===== src/rtl/ssram_arb2_pkg.sv =====
// Shared types for the two-requester SSRAM arbiter: FSM states, requester index
// and the default lock bound.
package ssram_arb_pkg;

   typedef enum logic {ARB = 1'b0, LOCK = 1'b1} state_e;

   typedef logic req_idx_t;

   localparam int LOCK_MAX_DEF = 8;

endpackage


===== src/rtl/ssram_arb2_if.sv =====
// Request/response bundle for the two requesters of ssram_arb2.
// master = requester side, slave = arbiter side.
interface ssram_arb2_if #(
   parameter int WORD_WIDTH = 16,
   parameter int ADDR_WIDTH = 10
);

   logic [1:0]            req_valid;
   logic [1:0]            req_ready;
   logic [1:0]            req_we;
   logic [1:0]            req_lock;
   logic [ADDR_WIDTH-1:0] req_addr0;
   logic [ADDR_WIDTH-1:0] req_addr1;
   logic [WORD_WIDTH-1:0] req_wdata0;
   logic [WORD_WIDTH-1:0] req_wdata1;
   logic [1:0]            rsp_valid;
   logic [WORD_WIDTH-1:0] rsp_rdata;

   modport master (
      output req_valid, req_we, req_lock, req_addr0, req_addr1, req_wdata0, req_wdata1,
      input  req_ready, rsp_valid, rsp_rdata
   );

   modport slave (
      input  req_valid, req_we, req_lock, req_addr0, req_addr1, req_wdata0, req_wdata1,
      output req_ready, rsp_valid, rsp_rdata
   );

endinterface


===== src/rtl/ssram_arb2_rr.sv =====
// Combinational two-way round-robin pick: one-hot grant from the eligible
// valids and rr pointer, plus the pointer value to adopt after a grant.
module rr_arb2
   import ssram_arb_pkg::*;
(
   input  logic [1:0] valid_i,
   input  req_idx_t   rr_ptr_i,
   output logic [1:0] gnt_o,
   output req_idx_t   gnt_idx_o,
   output req_idx_t   rr_ptr_nxt_o
);

   always_comb begin
      gnt_idx_o = 1'b0;
      unique case (valid_i)
         2'b01:   gnt_idx_o = 1'b0;
         2'b10:   gnt_idx_o = 1'b1;
         2'b11:   gnt_idx_o = rr_ptr_i;
         default: gnt_idx_o = 1'b0;
      endcase
      gnt_o        = (valid_i == 2'b00) ? 2'b00 : (2'b01 << gnt_idx_o);
      rr_ptr_nxt_o = ~gnt_idx_o;
   end

endmodule


===== src/rtl/ssram_arb2.sv =====
// Arbiter/sequencer for one write-first single-port sync RAM shared by two
// requesters: round-robin grant, bounded lock for RMW, fixed 1-cycle response.
module ssram_arb2
   import ssram_arb_pkg::*;
#(
   parameter int WORD_WIDTH = 16,
   parameter int ADDR_WIDTH = 10,
   parameter int LOCK_MAX   = LOCK_MAX_DEF
) (
   input  logic                  clk,
   input  logic                  rst,
   ssram_arb2_if.slave           arb_s,
   output logic                  ram_en_o,
   output logic                  ram_we_o,
   output logic [ADDR_WIDTH-1:0] ram_addr_o,
   output logic [WORD_WIDTH-1:0] ram_din_o,
   input  logic [WORD_WIDTH-1:0] ram_dout_i
);

   localparam int CW = $clog2(LOCK_MAX + 1);
   localparam logic [CW-1:0] LOCK_MAX_C = CW'(LOCK_MAX);

   state_e                state_q;
   req_idx_t              owner_q;
   req_idx_t              rr_ptr_q;
   logic [CW-1:0]         lock_cnt_q;
   logic [1:0]            rsp_valid_q;
   logic [ADDR_WIDTH-1:0] addr_q;
   logic [WORD_WIDTH-1:0] din_q;

   logic [1:0]            elig;
   logic [1:0]            gnt;
   req_idx_t              g;
   req_idx_t              rr_nxt;
   logic                  acc;
   logic                  lock_bit;
   logic [CW-1:0]         lock_cnt_d;
   logic [ADDR_WIDTH-1:0] sel_addr;
   logic [WORD_WIDTH-1:0] sel_din;

   // Under lock only the owner is eligible; the other side waits.
   always_comb begin
      elig = arb_s.req_valid;
      if (state_q == LOCK) elig = arb_s.req_valid & (2'b01 << owner_q);
   end

   rr_arb2 u_rr (
      .valid_i      (elig),
      .rr_ptr_i     (rr_ptr_q),
      .gnt_o        (gnt),
      .gnt_idx_o    (g),
      .rr_ptr_nxt_o (rr_nxt)
   );

   assign arb_s.req_ready = rst ? 2'b00 : gnt;
   assign acc             = |arb_s.req_ready;
   assign lock_bit        = arb_s.req_lock[g];
   assign lock_cnt_d      = lock_cnt_q + 1'b1;
   assign sel_addr        = g ? arb_s.req_addr1  : arb_s.req_addr0;
   assign sel_din         = g ? arb_s.req_wdata1 : arb_s.req_wdata0;

   // Address/data hold their last granted value while idle.
   assign ram_en_o   = acc;
   assign ram_we_o   = acc & arb_s.req_we[g];
   assign ram_addr_o = acc ? sel_addr : addr_q;
   assign ram_din_o  = acc ? sel_din  : din_q;

   assign arb_s.rsp_valid = rsp_valid_q;
   assign arb_s.rsp_rdata = ram_dout_i;

   always_ff @(posedge clk or posedge rst) begin
      if (rst) begin
         state_q     <= ARB;
         owner_q     <= 1'b0;
         rr_ptr_q    <= 1'b0;
         lock_cnt_q  <= '0;
         rsp_valid_q <= 2'b00;
         addr_q      <= '0;
         din_q       <= '0;
      end else begin
         rsp_valid_q <= arb_s.req_ready;
         if (acc) begin
            addr_q <= sel_addr;
            din_q  <= sel_din;
         end
         unique case (state_q)
            ARB: begin
               if (acc) begin
                  rr_ptr_q <= rr_nxt;
                  if (lock_bit && (LOCK_MAX > 1)) begin
                     state_q    <= LOCK;
                     owner_q    <= g;
                     lock_cnt_q <= CW'(1);
                  end
               end
            end
            LOCK: begin
               if (acc) begin
                  // Release on an unlocked transfer or when the bound is reached.
                  if (!lock_bit || (lock_cnt_d == LOCK_MAX_C)) begin
                     state_q    <= ARB;
                     rr_ptr_q   <= ~owner_q;
                     lock_cnt_q <= '0;
                  end else begin
                     lock_cnt_q <= lock_cnt_d;
                  end
               end
            end
            default: state_q <= ARB;
         endcase
      end
   end

endmodule


===== src/flat_wrapper.sv =====
// flat-port wrapper written by rule: the top's interface ports become plain ports
module ssram_arb2_flat import ssram_arb_pkg::*;
#(
   parameter int WORD_WIDTH = 16,
   parameter int ADDR_WIDTH = 10,
   parameter int LOCK_MAX   = LOCK_MAX_DEF
)
  (clk, rst, ram_en_o, ram_we_o, ram_addr_o, ram_din_o, ram_dout_i, arb_s_req_valid, arb_s_req_we, arb_s_req_lock, arb_s_req_addr0, arb_s_req_addr1, arb_s_req_wdata0, arb_s_req_wdata1, arb_s_req_ready, arb_s_rsp_valid, arb_s_rsp_rdata);
  ssram_arb2_if #(.WORD_WIDTH(WORD_WIDTH), .ADDR_WIDTH(ADDR_WIDTH)) arb_s_i ();
  input  logic clk;
  input  logic rst;
  output logic ram_en_o;
  output logic ram_we_o;
  output logic [ADDR_WIDTH-1:0] ram_addr_o;
  output logic [WORD_WIDTH-1:0] ram_din_o;
  input  logic [WORD_WIDTH-1:0] ram_dout_i;
  input wire logic [$bits(arb_s_i.req_valid)-1:0] arb_s_req_valid;
  input wire logic [$bits(arb_s_i.req_we)-1:0] arb_s_req_we;
  input wire logic [$bits(arb_s_i.req_lock)-1:0] arb_s_req_lock;
  input wire logic [$bits(arb_s_i.req_addr0)-1:0] arb_s_req_addr0;
  input wire logic [$bits(arb_s_i.req_addr1)-1:0] arb_s_req_addr1;
  input wire logic [$bits(arb_s_i.req_wdata0)-1:0] arb_s_req_wdata0;
  input wire logic [$bits(arb_s_i.req_wdata1)-1:0] arb_s_req_wdata1;
  output wire logic [$bits(arb_s_i.req_ready)-1:0] arb_s_req_ready;
  output wire logic [$bits(arb_s_i.rsp_valid)-1:0] arb_s_rsp_valid;
  output wire logic [$bits(arb_s_i.rsp_rdata)-1:0] arb_s_rsp_rdata;
  assign arb_s_i.req_valid = arb_s_req_valid;
  assign arb_s_i.req_we = arb_s_req_we;
  assign arb_s_i.req_lock = arb_s_req_lock;
  assign arb_s_i.req_addr0 = arb_s_req_addr0;
  assign arb_s_i.req_addr1 = arb_s_req_addr1;
  assign arb_s_i.req_wdata0 = arb_s_req_wdata0;
  assign arb_s_i.req_wdata1 = arb_s_req_wdata1;
  assign arb_s_req_ready = arb_s_i.req_ready;
  assign arb_s_rsp_valid = arb_s_i.rsp_valid;
  assign arb_s_rsp_rdata = arb_s_i.rsp_rdata;
  ssram_arb2 #(.WORD_WIDTH(WORD_WIDTH), .ADDR_WIDTH(ADDR_WIDTH), .LOCK_MAX(LOCK_MAX)) u_core (.clk(clk), .rst(rst), .arb_s(arb_s_i), .ram_en_o(ram_en_o), .ram_we_o(ram_we_o), .ram_addr_o(ram_addr_o), .ram_din_o(ram_din_o), .ram_dout_i(ram_dout_i));
endmodule

===== config.mk =====
export PLATFORM = ihp-sg13g2
export DESIGN_NAME = ssram_arb2_flat
export DESIGN_NICKNAME = d
export VERILOG_FILES = /design/src/rtl/ssram_arb2_pkg.sv /design/src/rtl/ssram_arb2_if.sv /design/src/rtl/ssram_arb2_rr.sv /design/src/rtl/ssram_arb2.sv /design/src/flat_wrapper.sv
export SDC_FILE = /design/constraint.sdc
export NUM_CORES = 1
export LEC_CHECK = 0
export BUFFER_PORTS_ARGS = -buffer_cell sg13g2_buf_4
export CORE_MARGIN = 20
export CORE_UTILIZATION = 41
export CTS_CLUSTER_DIAMETER = 120
export DETAILED_ROUTE_END_ITERATION = 8
export PLACE_DENSITY = 0.85
export SETUP_SLACK_MARGIN = 0.4
export SYNTH_ARGS = -nofsm -noshare
export SYNTH_HDL_FRONTEND = slang
export SYNTH_HIERARCHICAL = 1
export SYNTH_SLANG_ARGS = --single-unit

===== constraint.sdc =====
create_clock -name clk -period 1.2 [get_ports clk]
set_input_delay 0.06 -clock clk [delete_from_list [all_inputs] [get_ports clk]]
set_output_delay 0.06 -clock clk [all_outputs]
set_load 0.01 [all_outputs]

==> results of run 1 <==
cell usage after synthesis (all sizes together):
master / count
and2: 4
nor2b: 29
nand3: 1
mux2: 4
inv: 11
dfrbpq: 35
nand2: 31
nor4: 2
o21ai: 33
a22oi: 1
buf: 30
nor2: 5
nor3: 1
a21oi: 32
nand2b: 2
layout make-up:
class | count | area [µm²]
Timing Repair Buffer | 180 | 2730
Sequential cell | 35 | 1720
Fill cell | 287 | 1700
Multi-Input combinational cell | 145 | 1470
Clock buffer | 9 | 131
Inverter | 11 | 76.2
Clock inverter | 5 | 27.2
power by group through the flow:
stage / clock network (mW) / registers, mW / logic (mW)
3_3_place_gp: 0 / 2.42 / 1.95
5_1_grt: 0.649 / 2.46 / 3.41
2_1_floorplan: 0 / 2.40 / 1.15
3_5_place_dp: 0 / 2.44 / 2.01
4_1_cts: 0.578 / 2.43 / 2.32
6_report: 0.586 / 2.44 / 3.20
flip-flops by register name, indices dropped and copies added (netlist names):
name,flops
u_core/addr_q,10
u_core/arb_s.rsp_valid,2
u_core/din_q,16
u_core/lock_cnt_q,4
u_core/owner_q,1
u_core/rr_ptr_q,1
u_core/state_q,1
through the flow:
| stage | cell area, µm² | total power [mW] | utilization | setup slack (ps) |
|---|---|---|---|---|
| 2_1_floorplan | 3560 | 3.56 | - | -63.0 |
| 3_3_place_gp | 4800 | 4.37 | 0.611 | -12.9 |
| 3_5_place_dp | 4800 | 4.45 | 0.611 | -143 |
| 4_1_cts | 5330 | 5.33 | 0.679 | -289 |
| 5_1_grt | 6150 | 6.52 | 0.784 | -581 |
| 6_report | 6150 | 6.22 | 0.784 | -514 |
worst reg2reg max path: cells and delay by family, from the launching register on:
family	cells	stage delay, ps
mux	1	120
buf+inv	16	1110
compound gates	1	50
flops	1	200
simple gates	1	110
logic make-up (layout without fill, tap and decap cells):
group / after synthesis / after routing / share of synthesized area
AOI/OAI and AO/OA: 66 / 66 / 0.177
buffers and inverters: 41 / 205 / 0.112
DFF: 35 / 35 / 0.506
muxes: 4 / 4 / 0.0214
and+or+nand+nor: 75 / 75 / 0.183
metal layers:
metal	GRT usage	routed length, µm	vias to the layer above
Metal1	-	-	1070
Metal4	0.00302	449	2
Metal3	0.111	4130	64
Metal2	0.193	5800	950
Metal5	0	10	-
worst paths after layout:
check | slack [ps] | startpoint | endpoint | cells after the start
worst min-delay path | 80 | rst | u_core/arb_s.rsp_valid[0]$_DFF_PP0_ | 2
worst max-delay path | -510 | u_core/owner_q$_DFFE_PP0P_ | u_core/rr_ptr_q$_DFFE_PP0P_ | 19
worst min register to register | 290 | u_core/lock_cnt_q[3]$_DFFE_PP0P_ | u_core/lock_cnt_q[3]$_DFFE_PP0P_ | 2
max in group asynchronous | 570 | rst | u_core/rr_ptr_q$_DFFE_PP0P_ | 4
worst max register to register | -510 | u_core/owner_q$_DFFE_PP0P_ | u_core/rr_ptr_q$_DFFE_PP0P_ | 19
min in group clk | 80 | arb_s_req_wdata1[5] | u_core/din_q[5]$_DFF_PP0_ | 3
what timing repair did:
action | 4_1_cts | 5_1_grt
setup buffers | 31 | 24
hold endpoints to repair | 1 | 0
resized for setup | 27 | 75
pin swaps | 4 | 23
endpoints found under the setup margin | 65 | 65
hold buffers | 1 | 0
==> results by group, run 1 <==
Placement
  • GP Congestion: 0.592
  • Dpl cells: 315
  • IO buf count: 91
  • HPWL Detailed: 7120 µm

Setup path
  • CP Launch Type: flip-flop
  • Worst endpoint required time: roughly 1300 ps
  • CP arrival: 1820 ps
  • CP top delay family: buffers and inverters
  • Crit-path cells: nand2b_1, buf_1, buf_1, buf_1, buf_1, buf_1, buf_1, buf_2, buf_2, buf_2, buf_2, buf_2, buf_1, buf_1, buf_1, buf_1, buf_2, o21ai_1, mux2_1
  • Critical path peak fanout: 3
  • Slowest stage delay, CP: 200 ps
  • CP Buf/Inv Count: 16
  • Slowest CP cell: dfrbpq_2
  • Crit-path most repeated cell: buf_1
  • Crit. End Element: flip-flop
  • Setup CP Type: flip-flop to flip-flop

Pwr
  • Power density over the cells: about 1000 nW/µm²
  • Flop pwr share: 0.392
  • Peak supply drop: 9.21 mV
  • Switch Pwr: 1.77 mW
  • Gate power share: 0.514
  • Leak pwr: 186 nW
  • Pint: 4.45 mW
  • Switching fraction of total power: 0.285
  • Clock share of power: 0.094

GRT
  • Initial antenna violation count: 0
  • Gr usage total: 0.0740
  • First-pass GRT wire length: around 14000 µm
  • Number of global-route vias before repair: 2137
  • Largest net degree at the start of global routing: 9
  • Grt ovf: 0

Final layout
  • Share of cells above drive strength 1: 0.494
  • Commonest non-fill, non-tap cell in the layout: buf_4
  • ANT cells: 0
  • Area Overhead vs Synth: 81.6%
  • Most frequent cells in the layout: 100 x buf_4, 49 x buf_1, 33 x o21ai_1, 33 x dfrbpq_1
  • Nets: 458
  • Post-Layout Cell Count: 385

CTS
  • Clock transition at path regs: 40 ps
  • Maximum clock insertion buffer count: 2
  • Num Clock Sinks: 35
  • H-tree depth: 3
  • Clock Tree Root: buf_4
  • CTS tree: done
  • CTS buffer count: 9
  • Worst-Skew Late Latency: roughly 220 ps

Die
  • # IOs: around 120
  • Die height: 131 µm
  • Initial Utilization: 0.432
  • DIE WIDTH: 131 µm
  • FP Rows: 23
  • Well Taps: 0
  • Die Area: 17100 µm²
  • Core Area: a little under 8000 µm²

Min path
  • Worst Hold Class: primary input to asynchronous set/reset pin

Synthesis
  • Register bit total from synthesis: 35
  • Leading area contributor after synthesis: dfrbpq_1
  • Post-Syn Nets: between 200 and 300
  • Seq/Total Area, Yosys: 0.506
  • Synthesized cell area: 3390 µm²
  • Cells after synthesis: 221
  • Post-Syn Area per Cell: 15.3 µm²
  • Synth area leaders: dfrbpq_1 51%, o21ai_1 8.8%, a21oi_1 8.6%
  • Warning count from the yosys run: 5
  • Post-synth top area share: 0.506
  • Distinct cell type count of the synthesized netlist: 18

STA
  • Pin slew with the least headroom to its limit: around 250 ps
  • RSZ-0062 raised after global routing: true
  • Tmin final: 1710 ps
  • Worst Clk Skew: 6.78 ps
  • Hold Vio Cnt, Final: 0
  • Worst hold slack: roughly 83 ps
  • Period utilisation layout: 1.43
  • Setup ws final: -514 ps
  • Pins over their fanout limit: 0
  • Slew Viols, Final: 0
  • Highest Clock Rate: 0.583 GHz
  • Setup TNS Final: -10800 ps
  • Final setup fails: just under 60
  • Max_slew headroom: 0.899

Status
  • Violated checks: setup timing
  • Status: finished with violations

Routing
  • DRT Pass-1 Iters: 4
  • Routed WL: between 10000 and 15000 µm
  • DR DRC count: 0
  • Via Count: 2086
  • DR WL/cell: around 27 µm
  • DR iter-0 viols: 99
  • Final antenna-violating net count: 0
  • DR vias/cell: 5.42

Job
  • Total of max-cap violations: 0
Power figures use the tool's default switching activity.
==> run 2, diff against run 1 <==
--- a/config.mk
+++ b/config.mk
@@ -6,8 +6,10 @@
 export NUM_CORES = 1
 export LEC_CHECK = 0
 export BUFFER_PORTS_ARGS = -buffer_cell sg13g2_buf_4
+export CELL_PAD_IN_SITES_DETAIL_PLACEMENT = 0
+export CELL_PAD_IN_SITES_GLOBAL_PLACEMENT = 1
 export CORE_MARGIN = 20
-export CORE_UTILIZATION = 41
+export CORE_UTILIZATION = 30
 export CTS_CLUSTER_DIAMETER = 120
 export DETAILED_ROUTE_END_ITERATION = 8
 export PLACE_DENSITY = 0.85
==> results by group, run 2 (synthesis gave the netlist of run 1 again) <==
Status
  • Status: finished with violations
  • Violated checks: setup timing

Job
  • Total of max-cap violations: 0

Routing
  • DR WL/cell: 24.5 µm
  • DRT Pass-1 Iters: 4
  • Routed WL: 9020 µm
  • DR iter-0 viols: 100
  • DR DRC count: 0
  • Via Count: around 1900
  • DR WL Metal4: 107 µm
  • Metal2 Wirelength: 5090 µm
  • DR vias/cell: around 5.1
  • Final antenna-violating net count: 0
  • Wire length on Metal3: between 3000 and 4000 µm

STA
  • Setup ws final: -271 ps
  • Tmin final: 1470 ps
  • RSZ-0062 raised after global routing: true
  • Worst Clk Skew: 4.60 ps
  • Slew Viols, Final: 0
  • Pin slew with the least headroom to its limit: about 230 ps
  • Period utilisation layout: 1.23
  • Worst hold slack: 78.4 ps
  • Hold Vio Cnt, Final: 0
  • Pins over their fanout limit: 0
  • Final setup fails: 49
  • Max_slew headroom: 0.908
  • Highest Clock Rate: 0.680 GHz

Setup path
  • Crit. End Element: primary output
  • Worst endpoint required time: between 1000 and 1500 ps
  • Worst r2r dst: u_core/rr_ptr_q$_DFFE_PP0P_
  • CP Launch Type: flip-flop
  • CP arrival: between 1000 and 1500 ps
  • Worst r2r src: u_core/state_q$_DFF_PP0_
  • Setup CP Type: flip-flop to primary output
  • Critical path peak fanout: 8
  • CP startpoint: u_core/state_q$_DFF_PP0_
  • R2R depth: 11
  • Worst reg-to-reg setup slack: -220 ps
  • Critical Path Sink: ram_din_o[5]

Die
  • Core Area: 10800 µm²
  • Die height: approximately 150 µm
  • Initial Utilization: 0.314
  • Die Area: ~21000 µm²
  • # IOs: 124
  • DIE WIDTH: 146 µm
  • FP Rows: 27
  • Well Taps: 0

CTS
  • CTS buffer count: 9
  • Num Clock Sinks: 35
  • Maximum clock insertion buffer count: 2
  • Worst-Skew Late Latency: 220 ps
  • H-tree depth: 3
  • Clock Tree Root: buf_4
  • Clock transition at path regs: around 40 ps
  • CTS tree: done

Final layout
  • Fin util: 0.537
  • Share of cells above drive strength 1: 0.485
  • Post-Layout Cell Count: 369
  • Max reg flops: 16
  • Most flop-heavy register: u_core/din_q
  • Most frequent cells in the layout: 102 x buf_4, 39 x buf_1, 33 x o21ai_1, 33 x dfrbpq_1, 27 x a21oi_1
  • Biggest regs: u_core/din_q: 16 flops, u_core/addr_q: 10 flops, u_core/lock_cnt_q: 4 flops
  • Commonest non-fill, non-tap cell in the layout: buf_4
  • Nets: 442
  • ANT cells: 0
  • Area Overhead vs Synth: 71.0%
  • Finished Cell Area: 5790 µm²

GRT
  • First-pass GRT wire length: 13600 µm
  • Gr usage total: 0.0583
  • Largest net degree at the start of global routing: 9
  • Number of global-route vias before repair: 1993
  • Initial antenna violation count: 0
  • Grt ovf: 0

Placement
  • Dpl cells: 318
  • HPWL Detailed: a little over 7000 µm
  • IO buf count: between 90 and 100
  • Dpl cell area: 4890 µm²
  • GP Congestion: 0.569
  • DP Worst Slack: -91.5 ps

Pwr
  • Power density over the cells: 990 nW/µm²
  • Peak supply drop: 13.9 mV
  • Leak pwr: about 360 nW

Min path
  • Worst Hold Class: primary input to flip-flop
==> run 2: cell type report <==
cell class              count  area (µm²)
clock buffers               9         131
clock inverters             5        27.2
fillers                   630        4990
inverters                  11        76.2
multi-input cells         145        1450
flip-flops and latches     35        1720
repair buffers            164        2390
==> run 2: power breakdown <==
group / switching (mW) / internal, mW / total (mW)
registers: 0.161 / 2.27 / 2.44
clock network: 0.280 / 0.287 / 0.567
logic: 1.13 / 1.60 / 2.73
==> run 2: layer usage <==
layer / share of wire / track usage
Metal3: 0.42 / 0.0921
Metal2: 0.56 / 0.147
Metal5: 0 / 0
Metal4: 0.012 / 0.000431
==> run 2: worst min-delay path by stage <==
stage | depth (start not counted) | startpoint | slack [ps] | endpoint
after floorplan | 1 | rst | 140 | u_core/arb_s.rsp_valid[0]$_DFF_PP0_
after global placement | 0 | ram_dout_i[13] | 120 | arb_s_rsp_rdata[13]
after detailed placement | 0 | ram_dout_i[13] | 120 | arb_s_rsp_rdata[13]
after CTS | 3 | arb_s_req_wdata1[2] | 70 | u_core/din_q[2]$_DFF_PP0_
after global routing | 3 | arb_s_req_addr1[2] | 60 | u_core/addr_q[2]$_DFF_PP0_
final | 3 | arb_s_req_wdata1[4] | 80 | u_core/din_q[4]$_DFF_PP0_
==> run 2: timing repair <==
| action | CTS | global route |
|---|---|---|
| setup endpoints to repair | 65 | 65 |
| hold buffers | 1 | 0 |
| resized for setup | 47 | 13 |
| pin swaps | 7 | 5 |
| setup buffers | 19 | 17 |
| endpoints found under the hold margin | 2 | 0 |
==> run 2: worst max-delay path, stage by stage, from the launching register on <==
cell and delay [ps]:
dfrbpq_2 220, nand2b_1 80, and2_2 110, and2_2 100, o21ai_1 160, buf_4 190
buf_8 100, nand2_2 40, o21ai_1 60, buf_4 140
==> run 2: per-stage QoR <==
stage | setup TNS (ps) | power, mW
floorplan | -1530 | 3.56
global placement | -35.6 | 4.51
detailed placement | -1600 | 4.56
CTS | -7330 | 5.53
global route | -15110 | 6.06
finish | -8660 | 5.73
==> run 3, diff against run 2 <==
--- a/config.mk
+++ b/config.mk
@@ -6,13 +6,13 @@
 export NUM_CORES = 1
 export LEC_CHECK = 0
 export BUFFER_PORTS_ARGS = -buffer_cell sg13g2_buf_4
-export CELL_PAD_IN_SITES_DETAIL_PLACEMENT = 0
-export CELL_PAD_IN_SITES_GLOBAL_PLACEMENT = 1
+export CELL_PAD_IN_SITES_DETAIL_PLACEMENT = 2
+export CELL_PAD_IN_SITES_GLOBAL_PLACEMENT = 2
 export CORE_MARGIN = 20
-export CORE_UTILIZATION = 30
+export CORE_UTILIZATION = 23
 export CTS_CLUSTER_DIAMETER = 120
 export DETAILED_ROUTE_END_ITERATION = 8
-export PLACE_DENSITY = 0.85
+export PLACE_DENSITY = 0.83
 export SETUP_SLACK_MARGIN = 0.4
 export SYNTH_ARGS = -nofsm -noshare
 export SYNTH_HDL_FRONTEND = slang
==> results by group, run 3 (synthesis gave the netlist of run 1 again) <==
Status
  • Status: finished with violations
  • Violated checks: setup timing

Final layout
  • Finished Cell Area: 6270 µm²
  • Most frequent cells in the layout: 97 x buf_4, 72 x buf_1, 33 x o21ai_1, 33 x dfrbpq_1, 27 x nand2_2
  • Commonest non-fill, non-tap cell in the layout: buf_4
  • Share of cells above drive strength 1: 0.490
  • Biggest regs: u_core/din_q: 16 flops, u_core/addr_q: 10 flops, u_core/lock_cnt_q: 4 flops
  • Fin util: 0.442
  • Area Overhead vs Synth: 85.2%
  • Most flop-heavy register: u_core/din_q
  • Max reg flops: 16
  • ANT cells: 0
  • Nets: 483

Pwr
  • Pint: 4.53 mW
  • Final Total Pwr: 6.41 mW
  • Power density over the cells: 1020 nW/µm²
  • Peak supply drop: 22.7 mV
  • Switching fraction of total power: 0.293
  • Flop pwr share: 0.383
  • Switch Pwr: 1.88 mW
  • Clock share of power: 0.090
  • Gate power share: 0.528
  • Leak pwr: between 500 and 600 nW

Setup path
  • Crit-path most repeated cell: buf_1
  • CP Launch Type: flip-flop
  • Worst endpoint required time: 1320 ps
  • CP arrival: 1700 ps
  • Crit. End Element: flip-flop
  • Crit-path cells: nand2b_2, buf_1, buf_2, buf_2, buf_1, buf_1, buf_1, buf_1, buf_1, buf_1, buf_1, buf_1, buf_1, buf_1, buf_1, buf_2, o21ai_1, mux2_1
  • Setup CP Type: flip-flop to flip-flop
  • CP top delay family: buffers and inverters
  • CP Buf/Inv Count: 15
  • Slowest CP cell: dfrbpq_2
  • Slowest stage delay, CP: 200 ps
  • Critical path peak fanout: 3

Die
  • DIE WIDTH: around 160 µm
  • FP Rows: 31
  • Initial Utilization: 0.239
  • Die Area: 26000 µm²
  • Well Taps: 0
  • Die height: between 150 and 200 µm
  • Core Area: 14200 µm²
  • # IOs: 124

CTS
  • Maximum clock insertion buffer count: 2
  • Clock Tree Root: buf_4
  • CTS buffer count: 9
  • Clock transition at path regs: 50 ps
  • H-tree depth: 3
  • Num Clock Sinks: 35
  • CTS tree: done
  • Worst-Skew Late Latency: about 230 ps

Placement
  • HPWL Detailed: 8390 µm
  • Dpl cell area: 4860 µm²
  • GP Congestion: between 0.5 and 0.6
  • IO buf count: 91

Job
  • Total of max-cap violations: 0

STA
  • Slew Viols, Final: 0
  • Setup ws final: -387 ps
  • Final setup fails: between 60 and 70
  • Hold Vio Cnt, Final: 0
  • Worst Clk Skew: 9.47 ps
  • RSZ-0062 raised after global routing: true
  • Period utilisation layout: 1.32
  • Highest Clock Rate: 0.630 GHz
  • Max_slew headroom: 0.906
  • Pins over their fanout limit: 0
  • Pin slew with the least headroom to its limit: 237 ps
  • Tmin final: 1590 ps

GRT
  • Gr usage total: 0.0601
  • Number of global-route vias before repair: 2311
  • Largest net degree at the start of global routing: 9
  • First-pass GRT wire length: between 15000 and 20000 µm
  • Initial antenna violation count: 0
  • Grt ovf: 0

Min path
  • Worst Hold Class: primary input to flip-flop

Routing
  • DR vias/cell: roughly 5.1
  • Routed WL: 11800 µm
  • DR WL/cell: ~29 µm
  • DRT Pass-1 Iters: 4
  • DR DRC count: 0
  • Final antenna-violating net count: 0
  • Via Count: around 2100
  • DR iter-0 viols: 47
==> run 3: changes by cell type in the layout (fill, tap and decap cells not counted), sizes merged <==
| cell | change |
|---|---|
| buf | +41 |
==> run 3: cell type report <==
cell class | instances | area (µm²)
timing repair buffer | 205 | 2820
fill | 919 | 7900
clock inverter | 5 | 27.2
sequential | 35 | 1720
multi-input combinational | 145 | 1510
clock buffer | 9 | 131
inverter | 11 | 70.8
==> run 3: path summary, 6_finish.rpt <==
kind / to / slack (ps) / startpoint / depth (start not counted)
max in group asynchronous: u_core/din_q[13]$_DFF_PP0_ / 570 / rst / 4
hold / removal: u_core/addr_q[1]$_DFF_PP0_ / 80 / arb_s_req_addr1[1] / 3
hold reg to reg: u_core/lock_cnt_q[3]$_DFFE_PP0P_ / 280 / u_core/lock_cnt_q[3]$_DFFE_PP0P_ / 2
setup / recovery: u_core/rr_ptr_q$_DFFE_PP0P_ / -390 / u_core/owner_q$_DFFE_PP0P_ / 18
min in group asynchronous: u_core/lock_cnt_q[2]$_DFFE_PP0P_ / 110 / rst / 2
setup reg to reg: u_core/rr_ptr_q$_DFFE_PP0P_ / -390 / u_core/owner_q$_DFFE_PP0P_ / 18
==> run 3: repair_timing <==
action	4_1_cts	5_1_grt
hold endpoints to repair	1	0
pin swaps	24	4
endpoints found under the setup margin	65	65
resized for setup	84	20
setup buffers	56	18
hold buffers	1	0
==> run 3: worst reg2reg max path: cells and delay by family, from the launching register on <==
| kind | cells | stage delay, ps |
|---|---|---|
| buffers and inverters | 15 | 1010 |
| DFF | 1 | 200 |
| and+or+nand+nor | 1 | 120 |
| muxes | 1 | 110 |
| AOI/OAI and AO/OA | 1 | 40 |
==> run 3: metal layers <==
metal   wire length (µm)  track usage
Metal2              6680        0.159
Metal3              4940       0.0899
Metal4               159     0.000351
Metal5                 0            0
==> run 3: power by group through the flow <==
stage,combinational [mW],clock [mW],sequential (mW)
after floorplan,1.15,0,2.40
after global placement,2.07,0,2.43
after detailed placement,2.15,0,2.45
after CTS,3.07,0.590,2.45
after global routing,3.66,0.639,2.49
final,3.38,0.574,2.45
==> run 3: through the flow <==
stage	hold slack, ps	TNS, ps	setup slack (ps)	instances
2_1_floorplan	143	-1530	-63.0	221
3_3_place_gp	120	-382	-52.6	321
3_5_place_dp	120	-4090	-158	321
4_1_cts	44.3	-8200	-251	392
5_1_grt	85.1	-21710	-492	410
6_report	83.1	-15980	-387	410
